Note: the PDK is modified. The flow below ran on IHP SG13G2 with a modified .lib file, in which the cells' delays, pin capacitances and power were randomly rescaled. The results are therefore not those of the original IHP SG13G2. The other PDK files (.lef, .gds, wire RC) are unchanged.

**config.mk**
```make
export PLATFORM = ihp-sg13g2
export DESIGN_NAME = text_console
export DESIGN_NICKNAME = d
export VERILOG_FILES = /design/src/rtl/display_pkg.sv /design/src/rtl/text_console.sv
export SDC_FILE = /design/constraint.sdc
export NUM_CORES = 1
export LEC_CHECK = 0
export BUFFER_PORTS_ARGS = -buffer_cell sg13g2_buf_2
export CELL_PAD_IN_SITES_DETAIL_PLACEMENT = 1
export CELL_PAD_IN_SITES_GLOBAL_PLACEMENT = 1
export CORE_MARGIN = 18
export CORE_UTILIZATION = 48
export CTS_BUF_LIST = sg13g2_buf_8
export CTS_CLUSTER_SIZE = 5
export DETAILED_ROUTE_END_ITERATION = 10
export LIB_FILES = /design/modified/sg13g2_stdcell_typ_1p20V_25C.lib
export PLACE_DENSITY = 0.9
export SYNTH_ARGS = -nofsm -noshare
export SYNTH_HDL_FRONTEND = slang
export SYNTH_SLANG_ARGS = --single-unit
```
**constraint.sdc**
```tcl
create_clock -name clk -period 2.15 [get_ports clk]
set_clock_uncertainty 0.2 [all_clocks]
set_input_delay 0.1075 -clock clk [delete_from_list [all_inputs] [get_ports clk]]
set_output_delay 0.1075 -clock clk [all_outputs]
set_load 0.05 [all_outputs]
```
**src/rtl/display_pkg.sv**
```systemverilog
// Shared constants and state encoding for the text console and its display buffer.
package display_pkg;

    localparam int COLS_DEFAULT = 80;
    localparam int ROWS_DEFAULT = 30;

    localparam logic [7:0] CHAR_SPACE = 8'h20;
    localparam logic [7:0] CHAR_LF    = 8'h0A;
    localparam logic [7:0] CHAR_CR    = 8'h0D;
    localparam logic [7:0] CHAR_BS    = 8'h08;
    localparam logic [7:0] CHAR_FF    = 8'h0C;

    typedef enum logic [1:0] {
        CLEAR_ALL  = 2'd0,
        CLEAR_LINE = 2'd1,
        IDLE       = 2'd2
    } state_e;

    function automatic logic is_printable(input logic [7:0] c);
        return (c >= 8'h20) && (c <= 8'h7E);
    endfunction

endpackage

```
**src/rtl/text_console.sv**
```systemverilog
// Character terminal front end: interprets a byte stream and issues text-buffer
// writes, clearing a full screen or a single line one cell per cycle.
module text_console
    import display_pkg::*;
#(
    parameter int COLS = COLS_DEFAULT,
    parameter int ROWS = ROWS_DEFAULT
) (
    input  logic        clk,
    input  logic        reset,
    input  logic        char_valid,
    input  logic [7:0]  char_in,
    output logic        char_ready,
    output logic        buffer_write_enable,
    output logic [11:0] position,
    output logic [6:0]  char_code,
    output logic [4:0]  cursor_row,
    output logic [6:0]  cursor_col,
    output logic        busy
);

    localparam logic [11:0] COLS_W    = 12'(COLS);
    localparam logic [11:0] LAST_BASE = 12'((ROWS - 1) * COLS);
    localparam logic [11:0] LAST_CELL = 12'(COLS * ROWS - 1);
    localparam logic [6:0]  LAST_COL  = 7'(COLS - 1);
    localparam logic [4:0]  LAST_ROW  = 5'(ROWS - 1);
    localparam logic [6:0]  SPACE7    = CHAR_SPACE[6:0];

    state_e      state_q, state_d;
    logic [4:0]  row_q, row_d;
    logic [6:0]  col_q, col_d;
    logic [11:0] base_q, base_d;
    logic [11:0] clr_q, clr_d;
    logic        we_q, we_d;
    logic [11:0] pos_q, pos_d;
    logic [6:0]  code_q, code_d;

    logic [4:0]  next_row;
    logic [11:0] next_base;
    logic [11:0] cur_cell;

    // Row base advances by COLS instead of multiplying row by COLS.
    assign next_row  = (row_q == LAST_ROW) ? 5'd0 : row_q + 5'd1;
    assign next_base = (base_q == LAST_BASE) ? 12'd0 : base_q + COLS_W;
    assign cur_cell  = base_q + {5'd0, col_q};

    always_comb begin
        state_d = state_q;
        row_d   = row_q;
        col_d   = col_q;
        base_d  = base_q;
        clr_d   = clr_q;
        we_d    = 1'b0;
        pos_d   = pos_q;
        code_d  = code_q;
        case (state_q)
            CLEAR_ALL: begin
                we_d   = 1'b1;
                pos_d  = clr_q;
                code_d = SPACE7;
                if (clr_q == LAST_CELL) begin
                    clr_d   = 12'd0;
                    state_d = IDLE;
                end else begin
                    clr_d = clr_q + 12'd1;
                end
            end
            CLEAR_LINE: begin
                we_d   = 1'b1;
                pos_d  = clr_q;
                code_d = SPACE7;
                if (clr_q == base_q + COLS_W - 12'd1) begin
                    state_d = IDLE;
                end else begin
                    clr_d = clr_q + 12'd1;
                end
            end
            IDLE: begin
                if (char_valid) begin
                    if (is_printable(char_in)) begin
                        we_d   = 1'b1;
                        pos_d  = cur_cell;
                        code_d = char_in[6:0];
                        if (col_q == LAST_COL) begin
                            col_d   = 7'd0;
                            row_d   = next_row;
                            base_d  = next_base;
                            clr_d   = next_base;
                            state_d = CLEAR_LINE;
                        end else begin
                            col_d = col_q + 7'd1;
                        end
                    end else begin
                        case (char_in)
                            CHAR_LF: begin
                                col_d   = 7'd0;
                                row_d   = next_row;
                                base_d  = next_base;
                                clr_d   = next_base;
                                state_d = CLEAR_LINE;
                            end
                            CHAR_CR: col_d = 7'd0;
                            CHAR_BS: begin
                                if (col_q != 7'd0) begin
                                    col_d  = col_q - 7'd1;
                                    we_d   = 1'b1;
                                    pos_d  = cur_cell - 12'd1;
                                    code_d = SPACE7;
                                end
                            end
                            CHAR_FF: begin
                                row_d   = 5'd0;
                                col_d   = 7'd0;
                                base_d  = 12'd0;
                                clr_d   = 12'd0;
                                state_d = CLEAR_ALL;
                            end
                            default: ;
                        endcase
                    end
                end
            end
            default: state_d = CLEAR_ALL;
        endcase
    end

    always_ff @(posedge clk) begin
        if (reset) begin
            state_q <= CLEAR_ALL;
            row_q   <= 5'd0;
            col_q   <= 7'd0;
            base_q  <= 12'd0;
            clr_q   <= 12'd0;
            we_q    <= 1'b0;
            pos_q   <= 12'd0;
            code_q  <= 7'd0;
        end else begin
            state_q <= state_d;
            row_q   <= row_d;
            col_q   <= col_d;
            base_q  <= base_d;
            clr_q   <= clr_d;
            we_q    <= we_d;
            pos_q   <= pos_d;
            code_q  <= code_d;
        end
    end

    assign char_ready          = (state_q == IDLE);
    assign busy                = (state_q != IDLE);
    assign buffer_write_enable = we_q;
    assign position            = pos_q;
    assign char_code           = code_q;
    assign cursor_row          = row_q;
    assign cursor_col          = col_q;

endmodule

```
**ihp-sg13g2_excerpts/config.mk**
```make
# From ihp-sg13g2/config.mk (excerpt)
# The design's config.mk overrides what is set with ?=.
export DONT_USE_CELLS += \
sg13g2_lgcp_1 \
sg13g2_sighold \
sg13g2_slgcp_1 \
sg13g2_dfrbp_2
export IO_PLACER_V ?= Metal2
export IO_PLACER_H ?= Metal3
export MIN_ROUTING_LAYER    ?= Metal2
export MAX_ROUTING_LAYER    ?= Metal5
```
**ihp-sg13g2_excerpts/tech.lef**
```lef
# From ihp-sg13g2/lef/sg13g2_tech.lef (excerpt)
LAYER Metal1
  TYPE ROUTING ;
  DIRECTION HORIZONTAL ;
  PITCH 0.42 ;
  WIDTH 0.16 ;
END Metal1
LAYER Metal2
  TYPE ROUTING ;
  DIRECTION VERTICAL ;
  PITCH 0.48 ;
  WIDTH 0.20 ;
END Metal2
LAYER Metal3
  TYPE ROUTING ;
  DIRECTION HORIZONTAL ;
  PITCH 0.42 ;
  WIDTH 0.20 ;
END Metal3
LAYER Metal4
  TYPE ROUTING ;
  DIRECTION VERTICAL ;
  PITCH 0.48 ;
  WIDTH 0.20 ;
END Metal4
LAYER Metal5
  TYPE ROUTING ;
  DIRECTION HORIZONTAL ;
  PITCH 0.42 ;
  WIDTH 0.20 ;
END Metal5
# From ihp-sg13g2/lef/sg13g2_stdcell.lef (excerpt)
SITE CoreSite
  CLASS CORE ;
  SIZE 0.48 BY 3.78 ;
END CoreSite
```
**ihp-sg13g2_excerpts/setRC.tcl**
```tcl
# From ihp-sg13g2/setRC.tcl (excerpt)
# Resistance in kohm and capacitance in pF, per um of wire. Final timing uses extracted values instead.
set_layer_rc -layer Metal2 -resistance 2.53519E-03 -capacitance 1.69121E-04
set_layer_rc -layer Metal3 -resistance 1.54329E-03 -capacitance 1.82832E-04
set_layer_rc -layer Metal4 -resistance 6.31424E-04 -capacitance 1.66454E-04
set_layer_rc -layer Metal5 -resistance 6.84051E-04 -capacitance 8.57431E-05
set_wire_rc -signal -resistance 2.07259E-03 -capacitance 1.73072E-04
set_wire_rc -clock -resistance 2.48603E-03 -capacitance 1.44812E-04
```
**ihp-sg13g2_excerpts/modified/cells.lib**
```liberty
/* modified .lib (not the original values) */
/* Excerpt of the modified library that the flow read. It holds, for a selection of cell families,
   the type with the most total area after synthesis of run 1. Some cells of the worst setup path
   after layout of run 1 are included. Delay tables are given for some arcs of that path, cut to the
   rows and columns near its slews and loads. Of an arc's conditions, only those that set its delay
   on the path are kept. The other tables are samples, cut to their first index points. Other cells,
   attributes and tables are omitted. */
/* /design/modified/sg13g2_stdcell_typ_1p20V_25C.lib (modified) */
library (sg13g2_stdcell_typ_1p20V_25C) {
  delay_model : table_lookup;
  capacitive_load_unit (1,pf);
  leakage_power_unit : "1pW";
  time_unit : "1ns";
  voltage_unit : "1V";
  nom_voltage : 1.2;
  power_lut_template (POWER_7x7ds1) {
    variable_1 : input_transition_time;
    variable_2 : total_output_net_capacitance;
  }
  lu_table_template (TIMING_DELAY_7x7ds1) {
    variable_1 : input_net_transition;
    variable_2 : total_output_net_capacitance;
  }
  power_lut_template (passive_POWER_7x1ds1) {
    variable_1 : input_transition_time;
  }
  cell (sg13g2_a21o_1) {
    area : 12.7008;
    pin (X) {
      direction : "output";
      function : "((A1*A2)+B1)";
      timing () {
        related_pin : "A1";
        timing_sense : positive_unate;
        timing_type : combinational;
        when : "!B1";
        cell_rise (TIMING_DELAY_7x7ds1) {
          index_1 ("0.0186, 0.0966, 0.174");
          index_2 ("0.001, 0.0234");
          values ( \
            "0.0807687, 0.15146", \
            "0.116643, 0.187459", \
            "0.142067, 0.214006" \
          );
        }
      }
    }
    pin (A1) {
      direction : "input";
      capacitance : 0.00312522;
      rise_capacitance : 0.00311648;
      fall_capacitance : 0.00313397;
    }
    pin (A2) {
      direction : "input";
      capacitance : 0.00322844;
      rise_capacitance : 0.0032791;
      fall_capacitance : 0.00317777;
    }
    pin (B1) {
      direction : "input";
      capacitance : 0.00302637;
      rise_capacitance : 0.00310035;
      fall_capacitance : 0.00295241;
    }
  }
  cell (sg13g2_a221oi_1) {
    area : 14.5152;
    pin (Y) {
      direction : "output";
      function : "!((A1*A2)+(B1*B2)+C1)";
      timing () {
        related_pin : "B2";
        timing_sense : negative_unate;
        timing_type : combinational;
        when : "(A1 * !A2 * B1 * !C1)";
        cell_rise (TIMING_DELAY_7x7ds1) {
          index_1 ("0.0186, 0.0966, 0.174");
          index_2 ("0.001, 0.0234, 0.039");
          values ( \
            "0.107336, 0.3069, 0.444153", \
            "0.136267, 0.33759, 0.475176", \
            "0.157489, 0.364341, 0.502094" \
          );
        }
      }
    }
    pin (A1) {
      direction : "input";
      capacitance : 0.00341153;
      rise_capacitance : 0.00338244;
      fall_capacitance : 0.00344063;
    }
    pin (A2) {
      direction : "input";
      capacitance : 0.00345284;
      rise_capacitance : 0.00350837;
      fall_capacitance : 0.00339732;
    }
    pin (B1) {
      direction : "input";
      capacitance : 0.00336321;
      rise_capacitance : 0.00335364;
      fall_capacitance : 0.00337278;
    }
    pin (B2) {
      direction : "input";
      capacitance : 0.00347368;
      rise_capacitance : 0.00354804;
      fall_capacitance : 0.00339933;
    }
    pin (C1) {
      direction : "input";
      capacitance : 0.00328429;
      rise_capacitance : 0.00337338;
      fall_capacitance : 0.00319519;
    }
  }
  cell (sg13g2_a22oi_1) {
    area : 10.8486;
    cell_leakage_power : 101.371;
    pin (Y) {
      direction : "output";
      function : "!((A1*A2)+(B1*B2))";
      internal_power () {
        related_pin : "B2";
        rise_power (POWER_7x7ds1) {
          index_1 ("0.0186, 0.0966");
          index_2 ("0.001, 0.0234");
          values ( \
            "0.00205639, 0.00225057", \
            "0.00184595, 0.00207088" \
          );
        }
      }
    }
    pin (A1) {
      direction : "input";
      capacitance : 0.00356915;
      rise_capacitance : 0.00354266;
      fall_capacitance : 0.00359565;
    }
    pin (A2) {
      direction : "input";
      capacitance : 0.00356004;
      rise_capacitance : 0.00361912;
      fall_capacitance : 0.00350098;
    }
    pin (B1) {
      direction : "input";
      capacitance : 0.00349355;
      rise_capacitance : 0.00365131;
      fall_capacitance : 0.0033358;
    }
    pin (B2) {
      direction : "input";
      capacitance : 0.0034677;
      rise_capacitance : 0.00354061;
      fall_capacitance : 0.0033948;
    }
  }
  cell (sg13g2_and2_1) {
    area : 9.072;
    cell_leakage_power : 66.0528;
    pin (X) {
      direction : "output";
      function : "(A*B)";
    }
    pin (A) {
      direction : "input";
      capacitance : 0.00244086;
      rise_capacitance : 0.0024426;
      fall_capacitance : 0.00243911;
    }
    pin (B) {
      direction : "input";
      capacitance : 0.00243468;
      rise_capacitance : 0.00248592;
      fall_capacitance : 0.00238343;
    }
  }
  cell (sg13g2_and3_1) {
    area : 12.7008;
    pin (X) {
      direction : "output";
      function : "(A*B*C)";
      timing () {
        related_pin : "B";
        timing_sense : positive_unate;
        timing_type : combinational;
        cell_fall (TIMING_DELAY_7x7ds1) {
          index_1 ("0.0186, 0.0966, 0.174");
          index_2 ("0.001, 0.0234");
          values ( \
            "0.0420209, 0.078912", \
            "0.0655987, 0.10316", \
            "0.0811283, 0.119782" \
          );
        }
      }
    }
    pin (A) {
      direction : "input";
      capacitance : 0.00243429;
      rise_capacitance : 0.00242746;
      fall_capacitance : 0.00244112;
    }
    pin (B) {
      direction : "input";
      capacitance : 0.00241383;
      rise_capacitance : 0.00245427;
      fall_capacitance : 0.0023734;
    }
    pin (C) {
      direction : "input";
      capacitance : 0.00242158;
      rise_capacitance : 0.00247355;
      fall_capacitance : 0.00236962;
    }
  }
  cell (sg13g2_buf_1) {
    area : 7.2576;
    cell_leakage_power : 107.007;
    pin (X) {
      direction : "output";
      function : "A";
      timing () {
        related_pin : "A";
        timing_sense : positive_unate;
        timing_type : combinational;
        cell_rise (TIMING_DELAY_7x7ds1) {
          index_1 ("0.174, 0.3294, 0.6408");
          index_2 ("0.001, 0.0234");
          values ( \
            "0.0892577, 0.14687", \
            "0.114301, 0.174325", \
            "0.147968, 0.214147" \
          );
        }
      }
    }
    pin (A) {
      direction : "input";
      capacitance : 0.00244446;
      rise_capacitance : 0.00247615;
      fall_capacitance : 0.00241277;
    }
  }
  cell (sg13g2_buf_2) {
    area : 9.072;
    pin (X) {
      direction : "output";
      function : "A";
      timing () {
        related_pin : "A";
        timing_sense : positive_unate;
        timing_type : combinational;
        cell_fall (TIMING_DELAY_7x7ds1) {
          index_1 ("0.0186, 0.0966, 0.174");
          index_2 ("0.001, 0.0468");
          values ( \
            "0.052501, 0.105408", \
            "0.0837027, 0.137728", \
            "0.104217, 0.15988" \
          );
        }
      }
    }
    pin (A) {
      direction : "input";
      capacitance : 0.0028288;
      rise_capacitance : 0.00287604;
      fall_capacitance : 0.00278156;
    }
  }
  cell (sg13g2_dfrbpq_1) {
    area : 48.9888;
    cell_leakage_power : 311.415;
    pin (Q) {
      direction : "output";
      function : "IQ";
      timing () {
        related_pin : "CLK";
        timing_sense : non_unate;
        timing_type : rising_edge;
        cell_rise (TIMING_DELAY_7x7ds1) {
          index_1 ("0.0186, 0.0966");
          index_2 ("0.001, 0.0234, 0.039");
          values ( \
            "0.140681, 0.1994, 0.238385", \
            "0.174495, 0.233732, 0.272821" \
          );
        }
      }
    }
    pin (CLK) {
      direction : "input";
      capacitance : 0.00326822;
      rise_capacitance : 0.00350383;
      fall_capacitance : 0.00299334;
      internal_power () {
        rise_power (passive_POWER_7x1ds1) {
          index_1 ("0.0186, 0.0966, 0.174");
          values ( \
            "0.00740136, 0.00714254, 0.00716022" \
          );
        }
      }
    }
    pin (D) {
      direction : "input";
      capacitance : 0.00167515;
      rise_capacitance : 0.00166325;
      fall_capacitance : 0.00168707;
    }
    pin (RESET_B) {
      direction : "input";
      capacitance : 0.00600226;
      rise_capacitance : 0.00601398;
      fall_capacitance : 0.00599249;
    }
    ff (IQ,IQN) {
      clear : "RESET_B'";
      clocked_on : "CLK";
      next_state : "D";
    }
  }
  cell (sg13g2_inv_1) {
    area : 5.4432;
    cell_leakage_power : 37.8019;
    pin (Y) {
      direction : "output";
      function : "!(A)";
      timing () {
        related_pin : "A";
        timing_sense : negative_unate;
        timing_type : combinational;
        cell_rise (TIMING_DELAY_7x7ds1) {
          index_1 ("0.0186, 0.0966, 0.174");
          index_2 ("0.001, 0.0234");
          values ( \
            "0.0131614, 0.054334", \
            "0.0254934, 0.0815226", \
            "0.031654, 0.103059" \
          );
        }
      }
    }
    pin (A) {
      direction : "input";
      capacitance : 0.00260938;
      rise_capacitance : 0.00265647;
      fall_capacitance : 0.0025623;
    }
  }
  cell (sg13g2_mux2_1) {
    area : 18.144;
    cell_leakage_power : 236.485;
    pin (X) {
      direction : "output";
      function : "(!S*A0)+(S*A1)";
      timing () {
        related_pin : "A0";
        timing_sense : positive_unate;
        timing_type : combinational;
        cell_rise (TIMING_DELAY_7x7ds1) {
          index_1 ("0.0186, 0.0966");
          index_2 ("0.001, 0.0234");
          values ( \
            "0.0583219, 0.110455", \
            "0.0845385, 0.136917" \
          );
        }
      }
    }
    pin (A0) {
      direction : "input";
      capacitance : 0.00250249;
      rise_capacitance : 0.00254071;
      fall_capacitance : 0.00246427;
    }
    pin (A1) {
      direction : "input";
      capacitance : 0.00259615;
      rise_capacitance : 0.00263421;
      fall_capacitance : 0.00255809;
    }
    pin (S) {
      direction : "input";
      capacitance : 0.00454528;
      rise_capacitance : 0.00458693;
      fall_capacitance : 0.00450363;
    }
  }
  cell (sg13g2_nand2_1) {
    area : 7.2576;
    cell_leakage_power : 38.9979;
    pin (Y) {
      direction : "output";
      function : "!(A*B)";
      timing () {
        related_pin : "B";
        timing_sense : negative_unate;
        timing_type : combinational;
        cell_fall (TIMING_DELAY_7x7ds1) {
          index_1 ("0.0186, 0.0966, 0.174");
          index_2 ("0.001, 0.0234, 0.039");
          values ( \
            "0.0431249, 0.157655, 0.235987", \
            "0.0734241, 0.203024, 0.282319", \
            "0.0909846, 0.241522, 0.324722" \
          );
        }
      }
    }
    pin (A) {
      direction : "input";
      capacitance : 0.00331882;
      rise_capacitance : 0.00336679;
      fall_capacitance : 0.00327085;
    }
    pin (B) {
      direction : "input";
      capacitance : 0.00342484;
      rise_capacitance : 0.00356043;
      fall_capacitance : 0.00328923;
    }
  }
  cell (sg13g2_nor2_1) {
    area : 7.2576;
    cell_leakage_power : 47.2664;
    pin (Y) {
      direction : "output";
      function : "!(A+B)";
      internal_power () {
        related_pin : "B";
        rise_power (POWER_7x7ds1) {
          index_1 ("0.0186, 0.0966, 0.174");
          index_2 ("0.001, 0.0234, 0.039");
          values ( \
            "0.00225438, 0.00267604, 0.00267857", \
            "0.00217019, 0.00242041, 0.00245625", \
            "0.00232571, 0.00239808, 0.0024173" \
          );
        }
      }
    }
    pin (A) {
      direction : "input";
      capacitance : 0.00325353;
      rise_capacitance : 0.00322303;
      fall_capacitance : 0.00328402;
    }
    pin (B) {
      direction : "input";
      capacitance : 0.00312339;
      rise_capacitance : 0.00320226;
      fall_capacitance : 0.00304451;
    }
  }
  cell (sg13g2_nor2_2) {
    area : 10.8864;
    pin (Y) {
      direction : "output";
      function : "!(A+B)";
      timing () {
        related_pin : "B";
        timing_sense : negative_unate;
        timing_type : combinational;
        cell_rise (TIMING_DELAY_7x7ds1) {
          index_1 ("0.174, 0.3294");
          index_2 ("0.001, 0.0234");
          values ( \
            "0.0708464, 0.184239", \
            "0.0875433, 0.233697" \
          );
        }
      }
    }
    pin (A) {
      direction : "input";
      capacitance : 0.00620955;
      rise_capacitance : 0.00616063;
      fall_capacitance : 0.00625847;
    }
    pin (B) {
      direction : "input";
      capacitance : 0.00599662;
      rise_capacitance : 0.0061537;
      fall_capacitance : 0.00583954;
    }
  }
  cell (sg13g2_o21ai_1) {
    area : 9.072;
    cell_leakage_power : 129.173;
    pin (Y) {
      direction : "output";
      function : "!((A1+A2)*B1)";
      timing () {
        related_pin : "A1";
        timing_sense : negative_unate;
        timing_type : combinational;
        cell_rise (TIMING_DELAY_7x7ds1) {
          index_1 ("0.0186, 0.0966");
          index_2 ("0.001, 0.0234, 0.039");
          values ( \
            "0.070852, 0.237045, 0.350843", \
            "0.101069, 0.271394, 0.385492" \
          );
        }
      }
    }
    pin (A1) {
      direction : "input";
      capacitance : 0.00266352;
      rise_capacitance : 0.0027367;
      fall_capacitance : 0.00259035;
    }
    pin (A2) {
      direction : "input";
      capacitance : 0.00263907;
      rise_capacitance : 0.00278676;
      fall_capacitance : 0.00249139;
    }
    pin (B1) {
      direction : "input";
      capacitance : 0.00253561;
      rise_capacitance : 0.0026067;
      fall_capacitance : 0.00246452;
    }
  }
  cell (sg13g2_or2_1) {
    area : 9.072;
    cell_leakage_power : 63.1923;
    pin (X) {
      direction : "output";
      function : "(A+B)";
      timing () {
        related_pin : "A";
        timing_sense : positive_unate;
        timing_type : combinational;
        cell_rise (TIMING_DELAY_7x7ds1) {
          index_1 ("0.0186, 0.0966, 0.174");
          index_2 ("0.001, 0.0234, 0.039");
          values ( \
            "0.0383294, 0.0831919, 0.112726", \
            "0.0636007, 0.108819, 0.13839", \
            "0.079898, 0.125708, 0.15525" \
          );
        }
      }
    }
    pin (A) {
      direction : "input";
      capacitance : 0.00264156;
      rise_capacitance : 0.00263145;
      fall_capacitance : 0.00265166;
    }
    pin (B) {
      direction : "input";
      capacitance : 0.00245792;
      rise_capacitance : 0.00251339;
      fall_capacitance : 0.00240244;
    }
  }
  cell (sg13g2_tiehi) {
    area : 7.2576;
    cell_leakage_power : 45.2916;
    pin (L_HI) {
      direction : "output";
      function : "1";
    }
  }
  cell (sg13g2_xnor2_1) {
    area : 14.5152;
    cell_leakage_power : 118.808;
    pin (Y) {
      direction : "output";
      function : "!(A^B)";
      timing () {
        related_pin : "A";
        timing_sense : non_unate;
        timing_type : combinational;
        cell_rise (TIMING_DELAY_7x7ds1) {
          index_1 ("0.0186, 0.0966");
          index_2 ("0.001, 0.0234, 0.039");
          values ( \
            "0.0348135, 0.119306, 0.176862", \
            "0.0524402, 0.139893, 0.197683" \
          );
        }
      }
    }
    pin (A) {
      direction : "input";
      capacitance : 0.00601532;
      rise_capacitance : 0.00605083;
      fall_capacitance : 0.0059798;
    }
    pin (B) {
      direction : "input";
      capacitance : 0.00544449;
      rise_capacitance : 0.00546728;
      fall_capacitance : 0.0054217;
    }
  }
}
```
The following results are with the modified .lib, not the original.
== After elaboration in Yosys (flattened, before gate mapping) ==
Index checks and enable logic that the tools add are counted.

* Add/sub/neg operators: 8
* Reductions and logical operators: 14
* Eq/ne operators: 22
* Magnitude comparators: 2
* Mux-type cells: 38

{| class="wikitable"
|+ Operators by type and width
! cell !! count
|-
| $mux W12 || 10
|-
| $mux W7 || 7
|-
| $pmux W12 S2 || 2
|-
| $pmux W12 S3 || 1
|-
| $eq A8 B4 Y1 const B || 4
|-
| $pmux W7 S2 || 2
|-
| $eq A12 B12 Y1 const B || 2
|-
| $sub A12 B1 Y12 const B || 2
|-
| $mux W5 || 3
|-
| $add A12 B1 Y12 const B || 1
|-
| $add A12 B7 Y12 || 1
|-
| $add A12 B7 Y12 const B || 1
|-
| $eq A12 B12 Y1 || 1
|-
| $reduce_and A4 Y1 || 3
|-
| $mux W2 || 5
|-
| $ne A2 B2 Y1 const B || 5
|-
| $pmux W5 S2 || 1
|-
| $reduce_and A5 Y1 || 2
|-
| $reduce_bool A3 Y1 || 3
|-
| $ge A8 B6 Y1 const B || 1
|-
| $le A8 B7 Y1 const B || 1
|-
| $add A7 B1 Y7 const B || 1
|-
| $eq A7 B7 Y1 const B || 1
|-
| $reduce_bool A7 Y1 || 1
|-
| other kinds (19) || 23
|}

* Register bits after elaboration: 58
* Input bits: 11

== Logic depth before layout (Yosys ltp) ==
Gate-level depths: netlist of run 1.

* Depth in word-level cells: 7
* Depth in mapped cells: 12
* Mapped depth without buffers: 8

== Worst setup path before layout of run 1 ==
Ideal clock, no wire load.

* Path type: reg-to-reg
* Start point: register col_q[0], in the netlist cursor_col[0]
* End point: register pos_q[10], in the netlist position[10]
* Setup time: 114 ps
* Clock period less this slack: 1,882 ps
* Data arrival time: 1,568 ps
* Buffers on the path: 2
* Cell stages (with the launch flop): 11
* Slack: 268 ps
* Cells stage by stage: dfrbpq_1 -> buf_4 -> a22oi_1 -> or3_1 -> a221oi_1 -> and3_1 -> nand3_1 -> nor2b_1 -> buf_4 -> a21o_1 -> nand3_1

* Longest elaborated chain between the ends: 7
* Elaborated cells on any way between the ends: 10

{| class="wikitable"
|+ Ends and longest elaborated chain
! item !! line !! RTL
|-
| start: declaration || text_console.sv:31 || <nowiki>logic [6:0] col_q, col_d;</nowiki>
|-
| start signal: assignment || text_console.sv:140 || <nowiki>col_q <= col_d;</nowiki>
|-
| $add A12 B7 Y12 || text_console.sv:45 || <nowiki>assign cur_cell = base_q + {5'd0, col_q};</nowiki>
|-
| $sub A12 B1 Y12 || text_console.sv:107 || <nowiki>pos_d = cur_cell - 12'd1;</nowiki>
|-
| $mux W12 || text_console.sv:104 || <nowiki>if (col_q != 7'd0) begin</nowiki>
|-
| $mux W12 || text_console.sv:94 || <nowiki>case (char_in)</nowiki>
|-
| $mux W12 || text_console.sv:80 || <nowiki>if (is_printable(char_in)) begin</nowiki>
|-
| $mux W12 || text_console.sv:79 || <nowiki>if (char_valid) begin</nowiki>
|-
| $pmux W12 S2 || text_console.sv:56 || <nowiki>case (state_q)</nowiki>
|-
| end signal: assignment || text_console.sv:144 || <nowiki>pos_q <= pos_d;</nowiki>
|-
| end: declaration || text_console.sv:35 || <nowiki>logic [11:0] pos_q, pos_d;</nowiki>
|}

Parallel ways exist; a longest one is shown, timed or not. The select of a mux whose other input is x is not followed.
A chain may end at the register's enable or synchronous reset.

== Worst setup path in the final report of run 1 ==
* Start point: input port char_in[0]
* End point: register clr_q[8]

* Longest elaborated chain between the ends: 5
* Elaborated cells on any way between the ends: 12

{| class="wikitable"
|+ Ends and longest elaborated chain
! item !! line !! RTL
|-
| start: declaration || text_console.sv:12 || <nowiki>input logic [7:0] char_in,</nowiki>
|-
| $ge A8 B6 Y1 (tied with other cells) || display_pkg.sv:20 || <nowiki>return (c >= 8'h20) && (c <= 8'h7E);</nowiki>
|-
| $logic_and A1 B1 Y1 / $pmux W12 S2 (equally long branches) || display_pkg.sv:20, text_console.sv:94 ||
|-
| $mux W12 || text_console.sv:80 ||
|-
| $mux W12 || text_console.sv:79 ||
|-
| $pmux W12 S3 || text_console.sv:56 ||
|-
| end signal: assignment || text_console.sv:142 || <nowiki>clr_q <= clr_d;</nowiki>
|-
| end: declaration || text_console.sv:33 || <nowiki>logic [11:0] clr_q, clr_d;</nowiki>
|}

Parallel ways exist; a longest one is shown, timed or not. The select of a mux whose other input is x is not followed.

== The excerpt's cells in the synthesized netlist of run 1 ==
{| class="wikitable"
|+ Instances and area
! cell type !! count !! area (µm²)
|-
| dfrbpq_1 || 58 || 2,841.4
|-
| nor2_1 || 64 || 464.5
|-
| a22oi_1 || 37 || 401.4
|-
| xnor2_1 || 27 || 391.9
|-
| o21ai_1 || 43 || 390.1
|-
| a221oi_1 || 20 || 290.3
|-
| nand2_1 || 39 || 283.0
|-
| buf_1 || 37 || 268.5
|-
| a21o_1 || 19 || 241.3
|-
| and2_1 || 25 || 226.8
|-
| buf_2 || 18 || 163.3
|-
| mux2_1 || 9 || 163.3
|-
| inv_1 || 23 || 125.2
|-
| or2_1 || 13 || 117.9
|-
| and3_1 || 5 || 63.5
|-
| nor2_2 || 3 || 32.7
|-
| tiehi || 1 || 7.3
|-
| other types (19) || 181 || 1,948.7
|-
| total || 622 || 8,421.0
|}

== Slew, load and delay along the final worst setup path of run 1 ==
Loads are pin plus wire capacitance. Wire resistance can move a delay away from a plain table lookup.

* Path type: input-to-reg
* Arrival at the input port: 0.1075 ns

{| class="wikitable"
|+ Arc by arc
! cell type !! arc !! transitions !! wire delay to the input (ns) !! input slew (ns) !! output load (pF) !! arc delay (ns)
|-
| dlygate4sd3_1 || A->X || fall->fall || 0.0000 || 0.0001 || 0.0059 || 0.3145
|-
| buf_2 || A->X || fall->fall || 0.0001 || 0.0385 || 0.0330 || 0.0970
|-
| and3_1 || B->X || fall->fall || 0.0004 || 0.0541 || 0.0167 || 0.0787
|-
| a221oi_1 || B2->Y || fall->rise || 0.0002 || 0.0399 || 0.0249 || 0.3285
|-
| a22oi_1 || B2->Y || rise->fall || 0.0002 || 0.3638 || 0.0206 || 0.2497
|-
| nor2_2 || B->Y || fall->rise || 0.0002 || 0.2100 || 0.0159 || 0.1548
|-
| nor2_1 || B->Y || rise->fall || 0.0004 || 0.1285 || 0.0265 || 0.1615
|-
| a21oi_2 || B1->Y || fall->rise || 0.0008 || 0.1383 || 0.0424 || 0.2155
|-
| buf_1 || A->X || rise->rise || 0.0005 || 0.2069 || 0.0210 || 0.1462
|-
| a21o_1 || A1->X || rise->rise || 0.0003 || 0.0815 || 0.0047 || 0.1213
|-
| nand2_1 || B->Y || rise->fall || 0.0000 || 0.0350 || 0.0049 || 0.0697
|}

* Data arrival time: 2.0481 ns
* Data required time: 2.0327 ns
* Slack: -0.0154 ns

The following results are with the modified .lib, not the original.
==> results of run 1 <==
## layout make-up
type | instances | area [um^2] | area share
Clock buffer | 17 | 401.0 | 0.04054
Clock inverter | 6 | 32.66 | 0.003302
Inverter | 23 | 125.2 | 0.01266
Multi-Input combinational cell | 478 | 4933 | 0.4988
Sequential cell | 58 | 2843 | 0.2875
Tie cell | 58 | 420.9 | 0.04256
Timing Repair Buffer | 135 | 1134 | 0.1147
## metal layers
layer / up-vias / share of wire / track usage
Metal1: 2483 / - / -
Metal4: 2 / 0.095 / 0.01594
Metal5: - / 0.00073 / 0
Metal2: 2637 / 0.52 / 0.3067
Metal3: 319 / 0.39 / 0.1576
## through the flow
step	total power [uW]	util	hold slack, ns	worst slack [ns]	setup TNS (ns)
after floorplan	1062	-	0.03066	0.2678	0
after global placement	1089	0.5415	0.06336	0.1169	0
after detailed placement	1094	0.5415	0.07587	0.02986	0
after CTS	2045	0.5738	0.006984	0.001795	0
after global routing	2123	0.5830	0.01351	-0.09684	-0.7918
final	2052	0.5830	0.01190	-0.01535	-0.02251
## flip-flops by register name, summed over array words and instances (netlist names)
register and count:
base_q 12, clr_q 12, position 12, char_code 7, cursor_col 7, cursor_row 5
state_q 2, buffer_write_enable 1
## power breakdown
part           switching [uW]  internal (uW)
clock network             392            558
logic                    75.6           35.2
registers                6.64            985
## layout by cell type (no fill, tap or decap), types with 10 or more instances in the layout
| cell type | netlist | layout |
|---|---|---|
| xor2_1 | 10 | 10 |
| o21ai_1 | 43 | 43 |
| a221oi_1 | 20 | 20 |
| dfrbpq_1 | 58 | 57 |
| a21o_1 | 19 | 19 |
| nor3_1 | 20 | 19 |
| nor2_1 | 64 | 63 |
| a22oi_1 | 37 | 37 |
| buf_8 | 3 | 17 |
| tiehi | 1 | 58 |
| or2_1 | 13 | 13 |
| nand3_1 | 29 | 29 |
| inv_1 | 23 | 29 |
| and2_1 | 25 | 25 |
| nand2_1 | 39 | 38 |
| nand2b_1 | 20 | 18 |
| xnor2_1 | 27 | 27 |
| a21oi_1 | 42 | 41 |
| buf_1 | 37 | 78 |
| buf_2 | 18 | 50 |
| nand4_1 | 16 | 16 |
## worst max-delay path, stage by stage
cell and delay (ns):
dlygate4sd3_1 0.31, buf_2 0.10, and3_1 0.08, a221oi_1 0.33, a22oi_1 0.25, nor2_2 0.15, nor2_1 0.16, a21oi_2 0.22
buf_1 0.15, a21o_1 0.12, nand2_1 0.07
## synth_stat cells (all sizes together)
master	count	share of area
a22oi	37	0.048
or2	13	0.014
nor3	20	0.022
and2	25	0.027
nand2b	20	0.022
or4	6	0.010
nand2	40	0.035
mux4	1	0.0045
and3	5	0.0075
or3	4	0.0060
mux2	9	0.019
buf	62	0.067
dfrbpq	58	0.34
nand3	29	0.031
xor2	10	0.017
tiehi	1	0.00086
nor4	6	0.010
and4	4	0.0069
xnor2	27	0.047
nor2	67	0.059
a21o	19	0.029
o21ai	43	0.046
nand3b	3	0.0045
a21oi	44	0.049
a221oi	20	0.034
nand4	16	0.021
nor2b	10	0.011
inv	23	0.015
## path summary, 6_finish.rpt
path                                                 start                         to  depth (start not counted)
worst max-delay path                            char_in[0]      clr_q[8]$_SDFFE_PP0P_                         11
worst min-delay path                            char_in[1]  char_code[1]$_SDFFE_PP0P_                          3
worst max register to register  cursor_col[1]$_SDFFE_PP0P_      clr_q[8]$_SDFFE_PP0P_                         10
worst min register to register    position[0]$_SDFFE_PP0P_   position[0]$_SDFFE_PP0P_                          2
## logic make-up (layout without fill, tap and decap cells)
logic type / after synthesis / after routing / share of synthesized area
buf+inv: 85 / 181 / 0.08144
other cells: 1 / 58 / 0.0008618
flops: 58 / 58 / 0.3374
mux: 10 / 10 / 0.02392
xor+xnor: 37 / 37 / 0.06378
simple gates: 268 / 268 / 0.2868
compound gates: 163 / 163 / 0.2058
## what timing repair did
action | CTS | global route
endpoints found under the hold margin | 9 | 0
setup endpoints to repair | 0 | 25
resized for setup | 0 | 11
setup buffers | 0 | 15
hold buffers | 7 | 0
==> flow_metrics.env, run 1 <==
export IMPL_outcome="complete, but fails checks"
export IMPL_violations="max-fanout violations, negative setup slack"
export IMPL_grt_pass1_vias=5298
export IMPL_fin_crit_ns=2.165
export IMPL_gp_congestion=0.4868
export IMPL_slew_viol_final=0
export IMPL_dp_hpwl_um=17200
export IMPL_num_antenna_cells=0
export IMPL_synthDistinctLibCells=36
export IMPL_grt_usage=0.1150
export IMPL_clk_pin_slew_ns=0.03
export IMPL_slew_headroom=0.8281
export IMPL_grt_overflow=0
export IMPL_finish_instance_area_um2=9890
export IMPL_path_class="in -> reg"
export IMPL_max_freq_mhz=461.8
export IMPL_drv_fanout=1
export IMPL_routedWlPerCell_um=31.73
export IMPL_setup_violations=2
export IMPL_placed_cells=731
export IMPL_final_antenna_net_count=0
export IMPL_vias_per_cell=7.021
export IMPL_syn2layout_area_growth_pct=17.43
export IMPL_cts_max_level=4
export IMPL_core_area_um2=16960
export IMPL_synth_seq_cells=58
export IMPL_cp_arrival_ns=2.05
export IMPL_nFillCells=1252
export IMPL_vias=5441
export IMPL_hold_viol=0
export IMPL_p_leak_uw=0.3014
export IMPL_metal2Wirelength_um=12700
export IMPL_final_cells=775
export IMPL_tap_cells=0
export IMPL_clockRootBuffer="buf_8"
export IMPL_drc=0
export IMPL_num_rows=34
export IMPL_reg2reg_slack_ns=0
export IMPL_place_area_um2=9186
export IMPL_antenna_found_initial=0
export IMPL_tightest_slew_ns=0.4311
export IMPL_start_kind="primary input"
export IMPL_avgSynthCellArea_um2=13.54
export IMPL_final_nets=782
export IMPL_die_y_um=168.5
export IMPL_final_period_utilization=1.007
export IMPL_grt_pass1_wl_um=37300
export IMPL_start_util=0.4965
export IMPL_max_cap_violations=0
export IMPL_drive_above_1_share=0.1097
export IMPL_wirelength_um=24590
export IMPL_drt_iter0_drc=551
export IMPL_wl_metal3_um=9540
export IMPL_powerDensity_nw_per_um2=207.5
export IMPL_holdCritPathClass="in -> reg"
export IMPL_synth_area_um2=8422
export IMPL_metal4WireLength_um=2324
export IMPL_firstDrtPassIters=5
export IMPL_cts_tree="built"
export IMPL_clock_sinks=58
export IMPL_grt_max_degree=17
export IMPL_synth_cells=622
export IMPL_die_area_um2=28380
export IMPL_worstPathRequired_ns=2.03
export IMPL_die_w_um=168.5
export IMPL_clockBufferDepth=2
export IMPL_ir_worst_vdd_mv=10.15
export IMPL_io_pins=45
export IMPL_critPathCaptureType="flop"
export IMPL_clk_latency_ns=0.20
export IMPL_synth_seq_area_share=0.3374
export IMPL_yosys_warnings=1
export IMPL_cts_inserted_buffers=17
export IMPL_setup_slack_ns=-0.01535
export IMPL_cp_max_fo=7
export IMPL_numPortBuffers=44
Power figures use the tool's default switching activity.
==> inputs of run 2 (changes only) <==
--- a/config.mk
+++ b/config.mk
@@ -6,10 +6,10 @@
 export NUM_CORES = 1
 export LEC_CHECK = 0
 export BUFFER_PORTS_ARGS = -buffer_cell sg13g2_buf_2
-export CELL_PAD_IN_SITES_DETAIL_PLACEMENT = 1
-export CELL_PAD_IN_SITES_GLOBAL_PLACEMENT = 1
+export CELL_PAD_IN_SITES_DETAIL_PLACEMENT = 2
+export CELL_PAD_IN_SITES_GLOBAL_PLACEMENT = 2
 export CORE_MARGIN = 18
-export CORE_UTILIZATION = 48
+export CORE_UTILIZATION = 39
 export CTS_BUF_LIST = sg13g2_buf_8
 export CTS_CLUSTER_SIZE = 5
 export DETAILED_ROUTE_END_ITERATION = 10
The following results are with the modified .lib, not the original.
==> run 2 against run 1 <==
Net effect:
- combinational power about the same
- via count fell by 3.3%
- first-iteration DRC count is 32% lower
- critical path type is now reg -> reg
- non-clock buffer count is 5 lower
- cell area is 0.20% lower
- register-to-register slack got worse by 0.03 ns
- sequential cell count stayed put
- clock power increased by 0.6%
- global-route usage shrank 0.94 points
- critical path depth shrank 1
- the flow still finishes with violations (max-fanout violations, negative setup slack)
- sequential share of layout area barely moved
==> flow_metrics.env, run 2 (same netlist as run 1, synthesis figures left out) <==
export IMPL_setup_violations=3
export IMPL_tightest_slew_ns=0.4737
export IMPL_setup_slack_ns=-0.03007
export IMPL_holdCritPathClass="reg -> reg"
export IMPL_clock_sinks=58
export IMPL_dp_hpwl_um=18800
export IMPL_grt_pass1_vias=5399
export IMPL_crit_end="clr_q[9]$_SDFFE_PP0P_"
export IMPL_crit_slowest_cell="nor4_2"
export IMPL_cp_max_fo=8
export IMPL_slew_viol_final=0
export IMPL_place_area_um2=9188
export IMPL_vias=5264
export IMPL_finish_instance_area_um2=9870
export IMPL_clk_latency_ns=0.20
export IMPL_drt_iter0_drc=374
export IMPL_tap_cells=0
export IMPL_die_y_um=183.0
export IMPL_path_class="reg -> reg"
export IMPL_num_antenna_cells=0
export IMPL_cts_tree="built"
export IMPL_metal4WireLength_um=1347
export IMPL_die_w_um=183.0
export IMPL_fin_total_pwr_uw=2060
export IMPL_fin_crit_ns=2.180
export IMPL_io_pins=45
export IMPL_hold_viol=0
export IMPL_start_kind="flop"
export IMPL_metal2Wirelength_um=14790
export IMPL_powerDensity_nw_per_um2=208.7
export IMPL_gp_congestion=0.4917
export IMPL_p_leak_uw=0.5587
export IMPL_wl_metal3_um=10280
export IMPL_critPathCaptureType="flop"
export IMPL_final_antenna_net_count=0
export IMPL_fin_util=0.4694
export IMPL_cp_arrival_ns=2.05
export IMPL_max_freq_mhz=458.7
export IMPL_grt_pass1_wl_um=40000
export IMPL_r2r_start="base_q[3]$_SDFFE_PP0P_"
export IMPL_violations="max-fanout violations, negative setup slack"
export IMPL_grt_max_degree=17
export IMPL_crit_chain="nor4_2 > nand3_1 > nand3_1 > nand4_1 > buf_2 > nor4_2 > buf_2 > a21oi_2 > buf_2 > a221oi_1"
export IMPL_routed_top_layer="Metal4"
export IMPL_max_cap_violations=0
export IMPL_clockRootBuffer="buf_8"
export IMPL_clk_pin_slew_ns=0.02
export IMPL_cts_inserted_buffers=17
export IMPL_drv_fanout=1
export IMPL_cpPeakStageDelay_ns=0.30
export IMPL_outcome="complete, but fails checks"
export IMPL_layout_cells_most_common_list="68 x buf_1, 62 x nor2_1, 58 x dfrbpq_1, 58 x tiehi, 54 x buf_2"
export IMPL_seqCellArea_um2=2841
export IMPL_final_nets=777
export IMPL_reg2regPathDepth=10
export IMPL_reg2reg_slack_ns=-0.03
export IMPL_firstDrtPassIters=4
export IMPL_ir_worst_vdd_mv=8.557
export IMPL_slew_headroom=0.8111
export IMPL_grt_usage=0.1056
export IMPL_syn2layout_area_growth_pct=17.19
export IMPL_drive_above_1_share=0.1143
export IMPL_cpMostUsedCell="buf_2"
export IMPL_num_rows=38
export IMPL_nFillCells=1430
export IMPL_core_area_um2=21030
export IMPL_final_period_utilization=1.014
export IMPL_cts_max_level=4
export IMPL_hold_depth=2
export IMPL_die_area_um2=33470
export IMPL_r2r_end="clr_q[9]$_SDFFE_PP0P_"
export IMPL_grt_overflow=0
export IMPL_numPortBuffers=44
export IMPL_final_common_cell="buf_1"
export IMPL_worstPathRequired_ns=2.02
export IMPL_finalHoldWorstSlack_ns=0.09616
export IMPL_routedWlPerCell_um=34.30
export IMPL_cp_startpoint="base_q[3]$_SDFFE_PP0P_"
export IMPL_start_util=0.4005
export IMPL_vias_per_cell=6.836
export IMPL_clockBufferDepth=2
export IMPL_antenna_found_initial=1
export IMPL_drc=0
export IMPL_multi_input_area_um2=4935
export IMPL_fin_tns_setup_ns=-0.05422
export IMPL_wirelength_um=26410
run 2: cell types whose count changed in the layout (fill, tap and decap cells not counted):
cell / previous run / this run
nor3_1: 19 / 18
nor2_1: 63 / 62
nor2b_2: 2 / 1
buf_1: 78 / 68
nor3_2: 1 / 2
buf_2: 50 / 54
dfrbpq_1: 57 / 58
nor2_2: 4 / 5
nand2b_1: 18 / 19
nand2b_2: 2 / 1
dfrbpq_2: 1 / 0
nor2b_1: 8 / 9
dlygate4sd3_1: 7 / 8
run 2: area by class of cell:
| class | instances | share of cell area |
|---|---|---|
| multi-input cells | 478 | 0.5000 |
| clock inverters | 6 | 0.003309 |
| flip-flops and latches | 58 | 0.2879 |
| inverters | 23 | 0.01268 |
| tie cells | 58 | 0.04265 |
| clock buffers | 17 | 0.04062 |
| repair buffers | 130 | 0.1129 |
run 2: metrics by stage:
| step | setup slack (ns) | instances |
|---|---|---|
| finish | -0.03007 | 770 |
| global route | -0.1248 | 770 |
| global placement | 0.1621 | 731 |
| detailed placement | 0.02874 | 731 |
| floorplan | 0.2678 | 679 |
| CTS | 0.004879 | 764 |
run 2: how the worst min path moves through the flow:
stage | startpoint | endpoint
after global placement | char_code[5]$_SDFFE_PP0P_ | char_code[5]$_SDFFE_PP0P_
after floorplan | char_in[5] | char_code[5]$_SDFFE_PP0P_
after detailed placement | reset | base_q[5]$_SDFFE_PP0P_
final | position[3]$_SDFFE_PP0P_ | position[3]$_SDFFE_PP0P_
after global routing | char_valid | state_q[0]$_SDFFE_PP0P_
after CTS | char_code[5]$_SDFFE_PP0P_ | char_code[5]$_SDFFE_PP0P_
run 2: power breakdown:
group | switching, uW | internal (uW) | total (uW)
clock | 398 | 557 | 956
combinational | 77.1 | 35.2 | 112
sequential | 6.96 | 985 | 992
total | 482 | 1580 | 2060
run 2: routing by layer:
| metal | track usage | up-vias |
|---|---|---|
| Metal5 | 0 | - |
| Metal4 | 0.004176 | 0 |
| Metal3 | 0.1445 | 204 |
| Metal2 | 0.2921 | 2591 |
| Metal1 | - | 2469 |
run 2: critical path: cells and delay by family, from the launching register on:
family / cells / cell delay (ns)
simple gates: 5 / 0.97
buf+inv: 3 / 0.36
flops: 1 / 0.22
compound gates: 2 / 0.29
run 2: repair_timing:
action / CTS / global route
setup buffers: 2 / 6
hold endpoints to repair: 19 / 0
resized for setup: 2 / 8
hold buffers: 8 / 0
setup endpoints to repair: 10 / 34
pin swaps: 3 / 5
